===== src/rtl/prach_pkg.sv =====
// Shared types and constants for the PRACH radix-3 DIT butterfly.
// Latency: n/a (package only).
// Backpressure: n/a.
package prach_pkg;

    // Sample width of the real/imag data buses.
    localparam int DW = 18;

    // sqrt(3)/2 in Q1.17.
    localparam int SQRT3_HALF_Q17 = 113512;

    // Fraction bits of the constant. Accumulators hold Xk scaled by 2^FRAC.
    localparam int FRAC = 17;

    // Accumulator width. The largest magnitude is about 2^36, so 40 bits leave headroom.
    localparam int ACC_W = 40;

    typedef logic signed [DW-1:0]    smp_t;
    typedef logic signed [ACC_W-1:0] acc_t;

    typedef struct packed {
        smp_t re;
        smp_t im;
    } cplx_t;

    typedef struct packed {
        acc_t re;
        acc_t im;
    } cacc_t;

    // Position of the next expected input sample within a group.
    typedef enum logic [1:0] {
        PH_X0 = 2'd0,
        PH_S  = 2'd1,
        PH_D  = 2'd2
    } phase_e;

    // Output burst sequencer.
    typedef enum logic [1:0] {
        B_IDLE = 2'd0,
        B_X0   = 2'd1,
        B_X1   = 2'd2,
        B_X2   = 2'd3
    } burst_e;

endpackage


===== src/rtl/prach_ditfft3_bf2_if.sv =====
// Sample-stream bundle for the radix-3 butterfly: an input stream and an output stream.
// Latency: n/a (wiring only).
// Backpressure: none; both streams are valid-only.
// Ports: din_dr/din_di/din_dv/sync_in carry samples into the butterfly.
//        dout_dr/dout_di/dout_dv/sync_out carry results out of it.
// Modports: slave is the butterfly side; master is the source/sink side.
interface prach_ditfft3_bf2_if;
    import prach_pkg::*;

    smp_t din_dr;
    smp_t din_di;
    logic din_dv;
    logic sync_in;

    smp_t dout_dr;
    smp_t dout_di;
    logic dout_dv;
    logic sync_out;

    modport slave (
        input  din_dr, din_di, din_dv, sync_in,
        output dout_dr, dout_di, dout_dv, sync_out
    );

    modport master (
        output din_dr, din_di, din_dv, sync_in,
        input  dout_dr, dout_di, dout_dv, sync_out
    );

endinterface


===== src/rtl/prach_ditfft3_rndsat.sv =====
// Reduces an accumulator holding Xk*2^17 to Xk/2 as an 18-bit integer, then saturates it.
// Latency: 0 cycles (combinational).
// Backpressure: none.
// Ports: acc_i is the full-precision value; dat_o is the saturated sample.
// PRACH_DITFFT3_BF2_ROUND_EN defined selects round half up; otherwise the value is floored.
module prach_ditfft3_rndsat
    import prach_pkg::*;
(
    input  acc_t acc_i,
    output smp_t dat_o
);

    localparam acc_t SAT_MAX = acc_t'((1 <<< (DW - 1)) - 1);
    localparam acc_t SAT_MIN = -SAT_MAX - acc_t'(1);

    acc_t biased;
    acc_t scaled;

`ifdef PRACH_DITFFT3_BF2_ROUND_EN
    // Half an output LSB. One output LSB is 2^(FRAC+1), because of the /2 scaling.
    localparam acc_t HALF_LSB = acc_t'(1) <<< FRAC;
    assign biased = acc_i + HALF_LSB;
`else
    assign biased = acc_i;
`endif

    // An arithmetic shift floors toward minus infinity.
    assign scaled = biased >>> (FRAC + 1);

    always_comb begin
        dat_o = scaled[DW-1:0];
        if (scaled > SAT_MAX) begin
            dat_o = SAT_MAX[DW-1:0];
        end else if (scaled < SAT_MIN) begin
            dat_o = SAT_MIN[DW-1:0];
        end
    end

endmodule


===== src/rtl/prach_ditfft3_bf2.sv =====
// Radix-3 DIT butterfly. Input groups are x0, s=x1+x2, d=x2-x1; the outputs are X0, X1, X2, each scaled by 1/2.
// Latency: X0 appears 4 cycles after d is accepted, and X1 and X2 follow on the next two cycles.
// Backpressure: none; groups arrive at least 3 cycles apart, so output bursts never overlap.
// Ports: clk, rst_n (synchronous, active-low); io is the sample-stream bundle (slave side).
// Parameter INVERSE: 0 selects the forward twiddle; 1 selects the conjugate twiddle.
// Macro PRACH_DITFFT3_BF2_ROUND_EN: defined gives round half up, undefined gives floor (see rndsat).
module prach_ditfft3_bf2
    import prach_pkg::*;
#(
    parameter bit INVERSE = 1'b0
) (
    input  logic                clk,
    input  logic                rst_n,
    prach_ditfft3_bf2_if.slave  io
);

    localparam acc_t C_Q17 = acc_t'(SQRT3_HALF_Q17);

    cplx_t din;
    assign din.re = io.din_dr;
    assign din.im = io.din_di;

    // ---------------- group assembly ----------------
    phase_e phase_q, phase_d;
    cplx_t  x0_q, x0_d;
    cplx_t  s_q, s_d;
    logic   sync_pend_q, sync_pend_d;

    logic   a_vld_q, a_vld_d;
    logic   a_sync_q, a_sync_d;
    cplx_t  a_x0_q, a_x0_d;
    cplx_t  a_s_q, a_s_d;
    cplx_t  a_dif_q, a_dif_d;

    always_comb begin
        phase_d     = phase_q;
        x0_d        = x0_q;
        s_d         = s_q;
        sync_pend_d = sync_pend_q;
        a_vld_d     = 1'b0;
        a_sync_d    = 1'b0;
        a_x0_d      = a_x0_q;
        a_s_d       = a_s_q;
        a_dif_d     = a_dif_q;
        if (io.din_dv) begin
            // A sync restarts the group, which drops any partial group already collected.
            if (io.sync_in || phase_q == PH_X0) begin
                x0_d        = din;
                sync_pend_d = io.sync_in;
                phase_d     = PH_S;
            end else if (phase_q == PH_S) begin
                s_d     = din;
                phase_d = PH_D;
            end else begin
                a_vld_d  = 1'b1;
                a_sync_d = sync_pend_q;
                a_x0_d   = x0_q;
                a_s_d    = s_q;
                a_dif_d  = din;
                phase_d  = PH_X0;
            end
        end
    end

    // ---------------- butterfly arithmetic (values scaled by 2^FRAC) ----------------
    logic  b_vld_q, b_vld_d;
    logic  b_sync_q, b_sync_d;
    cacc_t b_x0_q, b_x0_d;
    cacc_t b_x1_q, b_x1_d;
    cacc_t b_x2_q, b_x2_d;

    acc_t x0r, x0i, sr, si, dr, di;
    acc_t cdr, cdi, hr, hi;

    always_comb begin
        x0r = acc_t'(a_x0_q.re);
        x0i = acc_t'(a_x0_q.im);
        sr  = acc_t'(a_s_q.re);
        si  = acc_t'(a_s_q.im);
        dr  = acc_t'(a_dif_q.re);
        di  = acc_t'(a_dif_q.im);
        cdr = dr * C_Q17;
        cdi = di * C_Q17;
        // This is x0 - s/2, aligned to the Q17 product scale.
        hr  = (x0r <<< FRAC) - (sr <<< (FRAC - 1));
        hi  = (x0i <<< FRAC) - (si <<< (FRAC - 1));

        b_vld_d   = a_vld_q;
        b_sync_d  = a_sync_q;
        b_x0_d.re = (x0r + sr) <<< FRAC;
        b_x0_d.im = (x0i + si) <<< FRAC;
        if (INVERSE == 1'b0) begin
            b_x1_d.re = hr - cdi;
            b_x1_d.im = hi + cdr;
            b_x2_d.re = hr + cdi;
            b_x2_d.im = hi - cdr;
        end else begin
            b_x1_d.re = hr + cdi;
            b_x1_d.im = hi - cdr;
            b_x2_d.re = hr - cdi;
            b_x2_d.im = hi + cdr;
        end
    end

    // ---------------- result hold and output burst ----------------
    burst_e state_q, state_d;
    cacc_t  h_x0_q, h_x0_d;
    cacc_t  h_x1_q, h_x1_d;
    cacc_t  h_x2_q, h_x2_d;
    logic   h_sync_q, h_sync_d;

    smp_t   dout_dr_q, dout_dr_d;
    smp_t   dout_di_q, dout_di_d;
    logic   dout_dv_q, dout_dv_d;
    logic   sync_out_q, sync_out_d;

    cacc_t  sel_acc;
    smp_t   rs_re, rs_im;

    always_comb begin
        state_d    = state_q;
        h_x0_d     = h_x0_q;
        h_x1_d     = h_x1_q;
        h_x2_d     = h_x2_q;
        h_sync_d   = h_sync_q;
        sel_acc    = h_x0_q;
        dout_dr_d  = dout_dr_q;
        dout_di_d  = dout_di_q;
        dout_dv_d  = 1'b0;
        sync_out_d = 1'b0;

        case (state_q)
            B_X0: begin
                sel_acc    = h_x0_q;
                dout_dv_d  = 1'b1;
                sync_out_d = h_sync_q;
                state_d    = B_X1;
            end
            B_X1: begin
                sel_acc   = h_x1_q;
                dout_dv_d = 1'b1;
                state_d   = B_X2;
            end
            B_X2: begin
                sel_acc   = h_x2_q;
                dout_dv_d = 1'b1;
                state_d   = B_IDLE;
            end
            default: state_d = B_IDLE;
        endcase

        if (dout_dv_d) begin
            dout_dr_d = rs_re;
            dout_di_d = rs_im;
        end

        // A new group can land during the X2 cycle at the earliest. The hold registers are
        // read before this edge, so reloading them here is safe.
        if (b_vld_q) begin
            h_x0_d   = b_x0_q;
            h_x1_d   = b_x1_q;
            h_x2_d   = b_x2_q;
            h_sync_d = b_sync_q;
            state_d  = B_X0;
        end
    end

    prach_ditfft3_rndsat u_rndsat_re (
        .acc_i (sel_acc.re),
        .dat_o (rs_re)
    );

    prach_ditfft3_rndsat u_rndsat_im (
        .acc_i (sel_acc.im),
        .dat_o (rs_im)
    );

    // ---------------- registers ----------------
    always_ff @(posedge clk) begin
        if (!rst_n) begin
            phase_q     <= PH_X0;
            x0_q        <= '0;
            s_q         <= '0;
            sync_pend_q <= 1'b0;
            a_vld_q     <= 1'b0;
            a_sync_q    <= 1'b0;
            a_x0_q      <= '0;
            a_s_q       <= '0;
            a_dif_q     <= '0;
            b_vld_q     <= 1'b0;
            b_sync_q    <= 1'b0;
            b_x0_q      <= '0;
            b_x1_q      <= '0;
            b_x2_q      <= '0;
            state_q     <= B_IDLE;
            h_x0_q      <= '0;
            h_x1_q      <= '0;
            h_x2_q      <= '0;
            h_sync_q    <= 1'b0;
            dout_dr_q   <= '0;
            dout_di_q   <= '0;
            dout_dv_q   <= 1'b0;
            sync_out_q  <= 1'b0;
        end else begin
            phase_q     <= phase_d;
            x0_q        <= x0_d;
            s_q         <= s_d;
            sync_pend_q <= sync_pend_d;
            a_vld_q     <= a_vld_d;
            a_sync_q    <= a_sync_d;
            a_x0_q      <= a_x0_d;
            a_s_q       <= a_s_d;
            a_dif_q     <= a_dif_d;
            b_vld_q     <= b_vld_d;
            b_sync_q    <= b_sync_d;
            b_x0_q      <= b_x0_d;
            b_x1_q      <= b_x1_d;
            b_x2_q      <= b_x2_d;
            state_q     <= state_d;
            h_x0_q      <= h_x0_d;
            h_x1_q      <= h_x1_d;
            h_x2_q      <= h_x2_d;
            h_sync_q    <= h_sync_d;
            dout_dr_q   <= dout_dr_d;
            dout_di_q   <= dout_di_d;
            dout_dv_q   <= dout_dv_d;
            sync_out_q  <= sync_out_d;
        end
    end

    assign io.dout_dr  = dout_dr_q;
    assign io.dout_di  = dout_di_q;
    assign io.dout_dv  = dout_dv_q;
    assign io.sync_out = sync_out_q;

endmodule


===== src/flat_wrapper.sv =====
// flat-port wrapper written by rule: the top's interface ports become plain ports
module prach_ditfft3_bf2_flat import prach_pkg::*;
#(
    parameter bit INVERSE = 1'b0
)
  (clk, rst_n, io_din_dr, io_din_di, io_din_dv, io_sync_in, io_dout_dr, io_dout_di, io_dout_dv, io_sync_out);
  prach_ditfft3_bf2_if io_i ();
  input  logic clk;
  input  logic rst_n;
  input wire logic [$bits(io_i.din_dr)-1:0] io_din_dr;
  input wire logic [$bits(io_i.din_di)-1:0] io_din_di;
  input wire logic [$bits(io_i.din_dv)-1:0] io_din_dv;
  input wire logic [$bits(io_i.sync_in)-1:0] io_sync_in;
  output wire logic [$bits(io_i.dout_dr)-1:0] io_dout_dr;
  output wire logic [$bits(io_i.dout_di)-1:0] io_dout_di;
  output wire logic [$bits(io_i.dout_dv)-1:0] io_dout_dv;
  output wire logic [$bits(io_i.sync_out)-1:0] io_sync_out;
  assign io_i.din_dr = io_din_dr;
  assign io_i.din_di = io_din_di;
  assign io_i.din_dv = io_din_dv;
  assign io_i.sync_in = io_sync_in;
  assign io_dout_dr = io_i.dout_dr;
  assign io_dout_di = io_i.dout_di;
  assign io_dout_dv = io_i.dout_dv;
  assign io_sync_out = io_i.sync_out;
  prach_ditfft3_bf2 #(.INVERSE(INVERSE)) u_core (.clk(clk), .rst_n(rst_n), .io(io_i));
endmodule

===== config.mk =====
export PLATFORM = ihp-sg13g2
export DESIGN_NAME = prach_ditfft3_bf2_flat
export DESIGN_NICKNAME = d
export VERILOG_FILES = /design/src/rtl/prach_pkg.sv /design/src/rtl/prach_ditfft3_bf2_if.sv /design/src/rtl/prach_ditfft3_rndsat.sv /design/src/rtl/prach_ditfft3_bf2.sv /design/src/flat_wrapper.sv
export SDC_FILE = /design/constraint.sdc
export NUM_CORES = 2
export LEC_CHECK = 0
export ABC_AREA = 1
export BUFFER_PORTS_ARGS = -buffer_cell sg13g2_buf_4
export CAP_MARGIN = 40
export CORE_AREA = 22 22 350 483
export DETAILED_ROUTE_END_ITERATION = 8
export DIE_AREA = 0 0 372 505
export HOLD_SLACK_MARGIN = 0.15
export PLACE_DENSITY = 0.59
export SETUP_SLACK_MARGIN = 0.5
export SYNTH_ARGS = -nofsm -noshare
export SYNTH_HDL_FRONTEND = slang
export SYNTH_SLANG_ARGS = --single-unit

===== constraint.sdc =====
create_clock -name clk -period 5.25 [get_ports clk]
set_clock_uncertainty 0.2 [all_clocks]
set_input_delay 1.575 -clock clk [delete_from_list [all_inputs] [get_ports clk]]
set_output_delay 1.575 -clock clk [all_outputs]
set_load 0.05 [all_outputs]

===== ihp-sg13g2_excerpts/config.mk =====
# Some lines of ihp-sg13g2/config.mk
# A value set with ?= is a default, which the design's own settings replace.
export DONT_USE_CELLS += \
sg13g2_lgcp_1 \
sg13g2_sighold \
sg13g2_slgcp_1 \
sg13g2_dfrbp_2
export CORE_MARGIN ?= 17.5
export PLACE_DENSITY ?= 0.65
export MIN_ROUTING_LAYER    ?= Metal2
export MAX_ROUTING_LAYER    ?= Metal5

===== ihp-sg13g2_excerpts/tech.lef =====
# Some lines of ihp-sg13g2/lef/sg13g2_tech.lef
LAYER Metal1
  TYPE ROUTING ;
  DIRECTION HORIZONTAL ;
  PITCH 0.42 ;
  WIDTH 0.16 ;
END Metal1
LAYER Metal2
  TYPE ROUTING ;
  DIRECTION VERTICAL ;
  PITCH 0.48 ;
  WIDTH 0.20 ;
END Metal2
LAYER Metal3
  TYPE ROUTING ;
  DIRECTION HORIZONTAL ;
  PITCH 0.42 ;
  WIDTH 0.20 ;
END Metal3
LAYER Metal4
  TYPE ROUTING ;
  DIRECTION VERTICAL ;
  PITCH 0.48 ;
  WIDTH 0.20 ;
END Metal4
LAYER Metal5
  TYPE ROUTING ;
  DIRECTION HORIZONTAL ;
  PITCH 0.42 ;
  WIDTH 0.20 ;
END Metal5
# Some lines of ihp-sg13g2/lef/sg13g2_stdcell.lef
SITE CoreSite
  CLASS CORE ;
  SIZE 0.48 BY 3.78 ;
END CoreSite

===== ihp-sg13g2_excerpts/setRC.tcl =====
# Some lines of ihp-sg13g2/setRC.tcl
# kohm/um and pF/um, for estimates until the routed wires are extracted.
set_layer_rc -layer Metal2 -resistance 2.53519E-03 -capacitance 1.69121E-04
set_layer_rc -layer Metal3 -resistance 1.54329E-03 -capacitance 1.82832E-04
set_layer_rc -layer Metal4 -resistance 6.31424E-04 -capacitance 1.66454E-04
set_layer_rc -layer Metal5 -resistance 6.84051E-04 -capacitance 8.57431E-05
set_wire_rc -signal -resistance 2.07259E-03 -capacitance 1.73072E-04
set_wire_rc -clock -resistance 2.48603E-03 -capacitance 1.44812E-04

===== ihp-sg13g2_excerpts/cells.lib =====
/* Excerpt of the cell library that the flow read, with its values unchanged. It holds, for a
   selection of cell families, the type with the most instances after synthesis. It also covers part
   of the worst setup path after synthesis. Some of that path's arcs have their delay table, in
   full. Other cells, attributes and tables are omitted. */
/* ihp-sg13g2/lib/sg13g2_stdcell_typ_1p20V_25C.lib */
library (sg13g2_stdcell_typ_1p20V_25C) {
  delay_model : table_lookup;
  capacitive_load_unit (1,pf);
  leakage_power_unit : "1pW";
  time_unit : "1ns";
  voltage_unit : "1V";
  input_threshold_pct_fall : 50;
  input_threshold_pct_rise : 50;
  nom_temperature : 25;
  nom_voltage : 1.2;
  output_threshold_pct_fall : 50;
  output_threshold_pct_rise : 50;
  slew_lower_threshold_pct_fall : 20;
  slew_lower_threshold_pct_rise : 20;
  slew_upper_threshold_pct_fall : 80;
  slew_upper_threshold_pct_rise : 80;
  operating_conditions (sg13g2_stdcell_typ_1p20V_25C) {
    process : 1;
    temperature : 25;
    voltage : 1.2;
  }
  lu_table_template (TIMING_DELAY_7x7ds1) {
    variable_1 : input_net_transition;
    variable_2 : total_output_net_capacitance;
  }
  cell (sg13g2_a21oi_1) {
    area : 9.072;
    cell_leakage_power : 114.477;
    pin (Y) {
      direction : "output";
      function : "!((A1*A2)+B1)";
      max_capacitance : 0.3;
    }
    pin (A1) {
      direction : "input";
      capacitance : 0.00301392;
    }
    pin (A2) {
      direction : "input";
      capacitance : 0.00304949;
    }
    pin (B1) {
      direction : "input";
      capacitance : 0.00287829;
    }
  }
  cell (sg13g2_and2_1) {
    area : 9.072;
    pin (X) {
      direction : "output";
      function : "(A*B)";
      max_capacitance : 0.3;
      timing () {
        related_pin : "A";
        timing_sense : positive_unate;
        timing_type : combinational;
        cell_fall (TIMING_DELAY_7x7ds1) {
          index_1 ("0.0186, 0.0966, 0.174, 0.3294, 0.6408, 1.263, 2.5074");
          index_2 ("0.001, 0.0234, 0.039, 0.0648, 0.108, 0.18, 0.3");
          values ( \
            "0.0563805, 0.112298, 0.147222, 0.204624, 0.300712, 0.460432, 0.726591", \
            "0.0899375, 0.147249, 0.182314, 0.239771, 0.335786, 0.49548, 0.761665", \
            "0.110853, 0.169767, 0.205039, 0.262522, 0.358589, 0.518246, 0.784509", \
            "0.140165, 0.202738, 0.237988, 0.295713, 0.391837, 0.551474, 0.817923", \
            "0.17905, 0.249424, 0.284744, 0.342241, 0.438109, 0.597907, 0.863936", \
            "0.227488, 0.309959, 0.347951, 0.405457, 0.50094, 0.660734, 0.925887", \
            "0.285461, 0.388652, 0.430163, 0.490395, 0.588358, 0.747735, 1.01289" \
          );
        }
      }
    }
    pin (A) {
      direction : "input";
      capacitance : 0.00254256;
    }
    pin (B) {
      direction : "input";
      capacitance : 0.00253612;
    }
  }
  cell (sg13g2_buf_16) {
    area : 45.36;
    pin (X) {
      direction : "output";
      function : "A";
      max_capacitance : 4.8;
      timing () {
        related_pin : "A";
        timing_sense : positive_unate;
        timing_type : combinational;
        cell_rise (TIMING_DELAY_7x7ds1) {
          index_1 ("0.0186, 0.0966, 0.174, 0.3294, 0.6408, 1.263, 2.5074");
          index_2 ("0.001, 0.3744, 0.624, 1.0368, 1.728, 2.88, 4.8");
          values ( \
            "0.0559696, 0.129942, 0.174003, 0.246122, 0.366899, 0.567565, 0.901839", \
            "0.09361, 0.168776, 0.212744, 0.284899, 0.405533, 0.606663, 0.940961", \
            "0.118026, 0.195208, 0.238981, 0.311206, 0.431669, 0.632459, 0.966917", \
            "0.153532, 0.234971, 0.278392, 0.350112, 0.470125, 0.670778, 1.00496", \
            "0.20233, 0.294003, 0.336776, 0.408536, 0.527923, 0.72739, 1.06152", \
            "0.267844, 0.375442, 0.419163, 0.490642, 0.60992, 0.808407, 1.14129", \
            "0.357741, 0.487835, 0.534002, 0.609052, 0.728364, 0.926306, 1.25873" \
          );
        }
      }
    }
    pin (A) {
      direction : "input";
      capacitance : 0.0170499;
    }
  }
  cell (sg13g2_inv_1) {
    area : 5.4432;
    cell_leakage_power : 63.0032;
    pin (Y) {
      direction : "output";
      function : "!(A)";
      max_capacitance : 0.3;
    }
    pin (A) {
      direction : "input";
      capacitance : 0.00286745;
    }
  }
  cell (sg13g2_nand2_1) {
    area : 7.2576;
    cell_leakage_power : 81.2456;
    pin (Y) {
      direction : "output";
      function : "!(A*B)";
      max_capacitance : 0.3;
    }
    pin (A) {
      direction : "input";
      capacitance : 0.00288593;
    }
    pin (B) {
      direction : "input";
      capacitance : 0.00297812;
    }
  }
  cell (sg13g2_o21ai_1) {
    area : 9.072;
    cell_leakage_power : 126.64;
    pin (Y) {
      direction : "output";
      function : "!((A1+A2)*B1)";
      max_capacitance : 0.3;
    }
    pin (A1) {
      direction : "input";
      capacitance : 0.00337155;
    }
    pin (A2) {
      direction : "input";
      capacitance : 0.0033406;
    }
    pin (B1) {
      direction : "input";
      capacitance : 0.00320963;
    }
  }
}

Cells and area after synthesis, for the excerpt's cell types.
Instances and area: nand2_1 (count 783, area 5682.7 µm²); inv_1 (count 654, area 3559.9 µm²); a21oi_1 (count 627, area 5688.1 µm²); o21ai_1 (count 468, area 4245.7 µm²); and2_1 (count 74, area 671.3 µm²); buf_16 (count 21, area 952.6 µm²); other types (32) (count 2683, area 46220.5 µm²); all cells (count 5310, area 67020.8 µm²).

Worst setup path after synthesis, arc by arc. OpenSTA, ideal clock, no wires.

Path type: reg2reg. Launch clock arrival: 0.0000 ns.

Arcs: dfrbpq_1 (timing arc CLK->Q, transitions rise->rise, input transition 0.0000 ns, fanout 2, load 0.0204 pF, arc delay 0.2038 ns, output arrival 0.2038 ns); buf_16 (timing arc A->X, transitions rise->rise, input transition 0.0917 ns, fanout 10, load 0.0510 pF, arc delay 0.1013 ns, output arrival 0.3051 ns); xnor2_1 (timing arc A->Y, transitions rise->rise, input transition 0.0298 ns, fanout 5, load 0.0172 pF, arc delay 0.1541 ns, output arrival 0.4592 ns); xor2_1 (timing arc B->X, transitions rise->rise, input transition 0.1700 ns, fanout 3, load 0.0132 pF, arc delay 0.1976 ns, output arrival 0.6568 ns); a21oi_1 (timing arc A1->Y, transitions rise->fall, input transition 0.1382 ns, fanout 2, load 0.0084 pF, arc delay 0.1175 ns, output arrival 0.7743 ns); xnor2_1 (timing arc A->Y, transitions fall->fall, input transition 0.0869 ns, fanout 2, load 0.0078 pF, arc delay 0.1317 ns, output arrival 0.9061 ns); xnor2_1 (timing arc B->Y, transitions fall->fall, input transition 0.0713 ns, fanout 2, load 0.0057 pF, arc delay 0.1130 ns, output arrival 1.0190 ns); inv_1 (timing arc A->Y, transitions fall->rise, input transition 0.0555 ns, fanout 1, load 0.0031 pF, arc delay 0.0367 ns, output arrival 1.0557 ns); nand3_1 (timing arc C->Y, transitions rise->fall, input transition 0.0285 ns, fanout 1, load 0.0036 pF, arc delay 0.0759 ns, output arrival 1.1316 ns); buf_4 (timing arc A->X, transitions fall->fall, input transition 0.0573 ns, fanout 4, load 0.0111 pF, arc delay 0.0880 ns, output arrival 1.2196 ns); and2_1 (timing arc A->X, transitions fall->fall, input transition 0.0250 ns, fanout 2, load 0.0084 pF, arc delay 0.0778 ns, output arrival 1.2974 ns); xnor2_1 (timing arc A->Y, transitions fall->rise, input transition 0.0375 ns, fanout 2, load 0.0109 pF, arc delay 0.1197 ns, output arrival 1.4171 ns); [24 not listed]; nand2_2 (timing arc A->Y, transitions rise->fall, input transition 0.0384 ns, fanout 2, load 0.0083 pF, arc delay 0.0500 ns, output arrival 3.4153 ns); nand2_2 (timing arc A->Y, transitions fall->rise, input transition 0.0406 ns, fanout 2, load 0.0086 pF, arc delay 0.0378 ns, output arrival 3.4531 ns); nand2_2 (timing arc A->Y, transitions rise->fall, input transition 0.0380 ns, fanout 2, load 0.0083 pF, arc delay 0.0499 ns, output arrival 3.5030 ns); nand2_2 (timing arc A->Y, transitions fall->rise, input transition 0.0405 ns, fanout 2, load 0.0086 pF, arc delay 0.0378 ns, output arrival 3.5408 ns); nand2_2 (timing arc A->Y, transitions rise->fall, input transition 0.0364 ns, fanout 3, load 0.0112 pF, arc delay 0.0560 ns, output arrival 3.5968 ns); nand2_2 (timing arc A->Y, transitions fall->rise, input transition 0.0481 ns, fanout 2, load 0.0059 pF, arc delay 0.0355 ns, output arrival 3.6323 ns); nand3_1 (timing arc A->Y, transitions rise->fall, input transition 0.0365 ns, fanout 2, load 0.0083 pF, arc delay 0.0951 ns, output arrival 3.7275 ns); nand2_2 (timing arc A->Y, transitions fall->rise, input transition 0.0941 ns, fanout 2, load 0.0086 pF, arc delay 0.0533 ns, output arrival 3.7807 ns); nand2_2 (timing arc A->Y, transitions rise->fall, input transition 0.0421 ns, fanout 3, load 0.0085 pF, arc delay 0.0516 ns, output arrival 3.8324 ns); nand2_1 (timing arc A->Y, transitions fall->rise, input transition 0.0417 ns, fanout 1, load 0.0057 pF, arc delay 0.0437 ns, output arrival 3.8761 ns); nand2_2 (timing arc A->Y, transitions rise->fall, input transition 0.0439 ns, fanout 1, load 0.0030 pF, arc delay 0.0393 ns, output arrival 3.9154 ns); a21oi_1 (timing arc A1->Y, transitions fall->rise, input transition 0.0269 ns, fanout 1, load 0.0014 pF, arc delay 0.0521 ns, output arrival 3.9675 ns).

Arrival: 3.9675 ns. Data required time: 4.9264 ns. Setup slack: 0.9589 ns.

==> impl_metrics.yaml <==
run_status:
  status: "complete, but fails checks"
  violations: "max-fanout violations"
die:
  die_area_mm2: 0.1879
  initial_utilization_pct: 44.70
  io_pins: 78
  die_h_um: 505
  dieWidth_um: 372
  coreArea_mm2: 0.1499
  fp-row-count: 121
  taps: 0
synthesis:
  synthSimpleGateAreaFrac_pct: 25.60
  netlist_area_mm2: 0.06702
  ys_seq_area_share_pct: 33.04
  yosysMostFrequentCell: "nand2_1"
  synth.avg_cell_area_um2: 12.62
  synth_top_area_share_pct: 33.04
  synthTopCellsByArea: "dfrbpq_1 (33%), a21oi_1 (8.5%), nand2_1 (8.5%)"
  synthTopCellsByCount: "nand2_1 (783), inv_1 (654), a21oi_1 (627)"
  synth-seq-cells: 452
  yosysWarnings: 1
  synth_comb_area_leader: "simple AND/OR/NAND/NOR gates"
  synthCells: 5310
  synth_compound_area_share_pct: 17.50
  synthMuxAreaShare_pct: 0
  synth_xor_area_share_pct: 12.97
  yosys.cell_types.count: 38
  synth_top_area_cell: "dfrbpq_1"
  synth_flop_cell: "dfrbpq_1"
timing:
  post-route-period-util_pct: 96.31
  hold_viol_final: 0
  setup_violations: 0
  slew_violations: 0
  tightest_slew_ns: 0.3601
  whs_ns: 0.1378
  slew_headroom_pct: 85.64
  drv_fanout: 1
  rsz0062_at_grt: "yes"
  period_needed_ns: 5.057
  fmax_ghz: 0.1978
route:
  viasPerCell: 5.419
  totalWireLength_mm: 145.9
  ant_nets: 0
  metal4_length_mm: 6.261
  vias: 36760
  drt_iter0_drc: 1885
  drc: 0
  wl_metal3_mm: 57.04
  wl_per_cell_um: 21.51
  wl_metal2_mm: 82.56
  drtPass1Iterations: 5
worst_setup_path:
  required_ns: 5.26
  critPathTopFamily: "buffers and inverters"
  cp-end-kind: "flip-flop"
  cp_common_cell: "buf_1"
  critPathMaxStageDelay_ns: 0.23
  start_kind: "flip-flop"
  crit_type: "flip-flop to flip-flop"
  cp_num_buf_inv: 34
  cp.arrival_ns: 5.07
  worst_path_max_delay_cell: "dfrbpq_2"
  path_max_fanout: 5
clock_network:
  numCtsBuffers: 74
  numClockSinks: 452
  htreeDepth: 4
  clkTransAtPathRegs_ns: 0.03
  clk_path_buf_depth: 3
  cts_root_buf: "buf_16"
  worstSkewPairLatency_ns: 0.33
  tritoncts: "done"
placed_design:
  detailed_place_hpwl_mm: 113.8
  gp_congestion: 0.4880
  place_area_mm2: 0.07043
  portBuffers: 77
layout:
  fin_area_mm2: 0.08454
  area_growth_pct: 26.14
  fillers: 8753
  finish.utilization_pct: 56.38
  layout.area.seq_mm2: 0.02220
  n_antenna_cell: 0
  drive_above_1_share_pct: 11.35
  multi_input_area_mm2: 0.03833
  nNetsFinal: 6816
global_route:
  grt_usage_pct: 9.764
  antenna_found_initial: 0
  grt_max_degree: 17
  grt_overflow_total: 0
  grt_pass1_vias: 34740
  grt_pass1_wl_mm: 221.3
pwr:
  peakVddDrop_uv: 4182
  power.static_leakage_nw: 4552
  cellPowerDensity_mw_per_mm2: 115.1
  p_total_mw: 9.731
job:
  max_cap_viol_count: 0
worst_hold_path:
  hold_class: "flip-flop to flip-flop"
==> kinds of logic after synthesis <==
group | count (synthesis)
simple gates | 2049
compound gates | 1238
buf+inv | 971
xor+xnor | 599
flops | 452
other cells | 1
==> timing repair <==
action,in CTS,in global routing
gates resized for setup,91,212
setup endpoints to repair,28,34
setup buffers,171,289
pin swaps,87,258
hold buffers,349,0
hold endpoints to repair,268,0
==> cell type report <==
cell class	instances	share of cell area (%)
Sequential cell	452	26.26
Clock inverter	1	0.01288
Multi-Input combinational cell	3886	45.34
Tie cell	452	3.880
Clock buffer	81	4.346
Inverter	690	4.601
Timing Repair Buffer	1220	15.56
==> worst min-delay path: cells and delay by family (launching register included) <==
family / cells / cell delay [ns]
compound gates: 2 / 0.12
flops: 1 / 0.18
==> final timing paths <==
check	startpoint	to	slack [ns]	cells past startpoint
max	u_core.a_dif_q[19]	u_core.b_x1_q[19]	0.19	56
max reg2reg	u_core.a_dif_q[19]	u_core.b_x1_q[19]	0.19	56
min reg2reg	u_core.b_x2_q[66]	u_core.h_x2_q[66]	0.14	2
min	u_core.b_x2_q[66]	u_core.h_x2_q[66]	0.14	2
==> power by group <==
group | total [mW] | internal (mW) | switching (mW)
sequential | 4.99 | 4.93 | 0.0504
clock | 3.34 | 2.24 | 1.10
combinational | 1.40 | 0.642 | 0.759
==> placed cells by master (no fill, tap or decap), types with 6 or more instances in the layout <==
cell,count
o21ai_1,468
nor2b_1,174
dlygate4sd3_1,349
nor3_1,32
buf_16,82
inv_4,12
nand3_1,242
nor2_2,35
a21oi_2,58
nand3b_1,19
a22oi_1,36
nor3_2,6
nor2_1,321
and2_1,72
nand4_1,7
dfrbpq_1,422
or2_1,12
nand2b_2,18
a21o_1,83
a21oi_1,586
nand2_2,289
buf_8,18
nand2_1,684
xor2_1,240
nand2b_1,110
buf_2,63
dfrbpq_2,30
buf_1,694
inv_2,41
nor2b_2,16
inv_1,638
buf_4,95
a221oi_1,6
tiehi,452
xnor2_1,359
==> per-stage QoR <==
step,TNS (ns),worst slack [ns],std cells
final,0,0.1935,6782
after floorplan,0,0.9589,5761
after global routing,-0.07856,-0.07856,6782
after CTS,0,0.4927,6493
after global placement,0,0.1624,5891
after detailed placement,0,0.05049,5891
==> sequential cells by signal, indices dropped and copies added (netlist names), 2 cells and up <==
signal and flops:
u_core.b_x1_q 38, u_core.b_x2_q 38, u_core.h_x1_q 38, u_core.h_x2_q 38, u_core.a_dif_q 36, u_core.a_s_q 36, u_core.a_x0_q 36, u_core.b_x0_q 36
u_core.h_x0_q 36, u_core.s_q 36, u_core.x0_q 36, u_core.io.dout_di 18, u_core.io.dout_dr 18, u_core.phase_q 2, u_core.state_q 2
==> routing by layer <==
| metal | vias up | global-route usage, % | part of all wire, % |
|---|---|---|---|
| Metal5 | - | 0 | 0 |
| Metal4 | 2 | 0.2337 | 4.3 |
| Metal3 | 811 | 14.22 | 39 |
| Metal2 | 16250 | 25.73 | 57 |
| Metal1 | 19690 | - | - |
(Power assumes the default switching activity.)
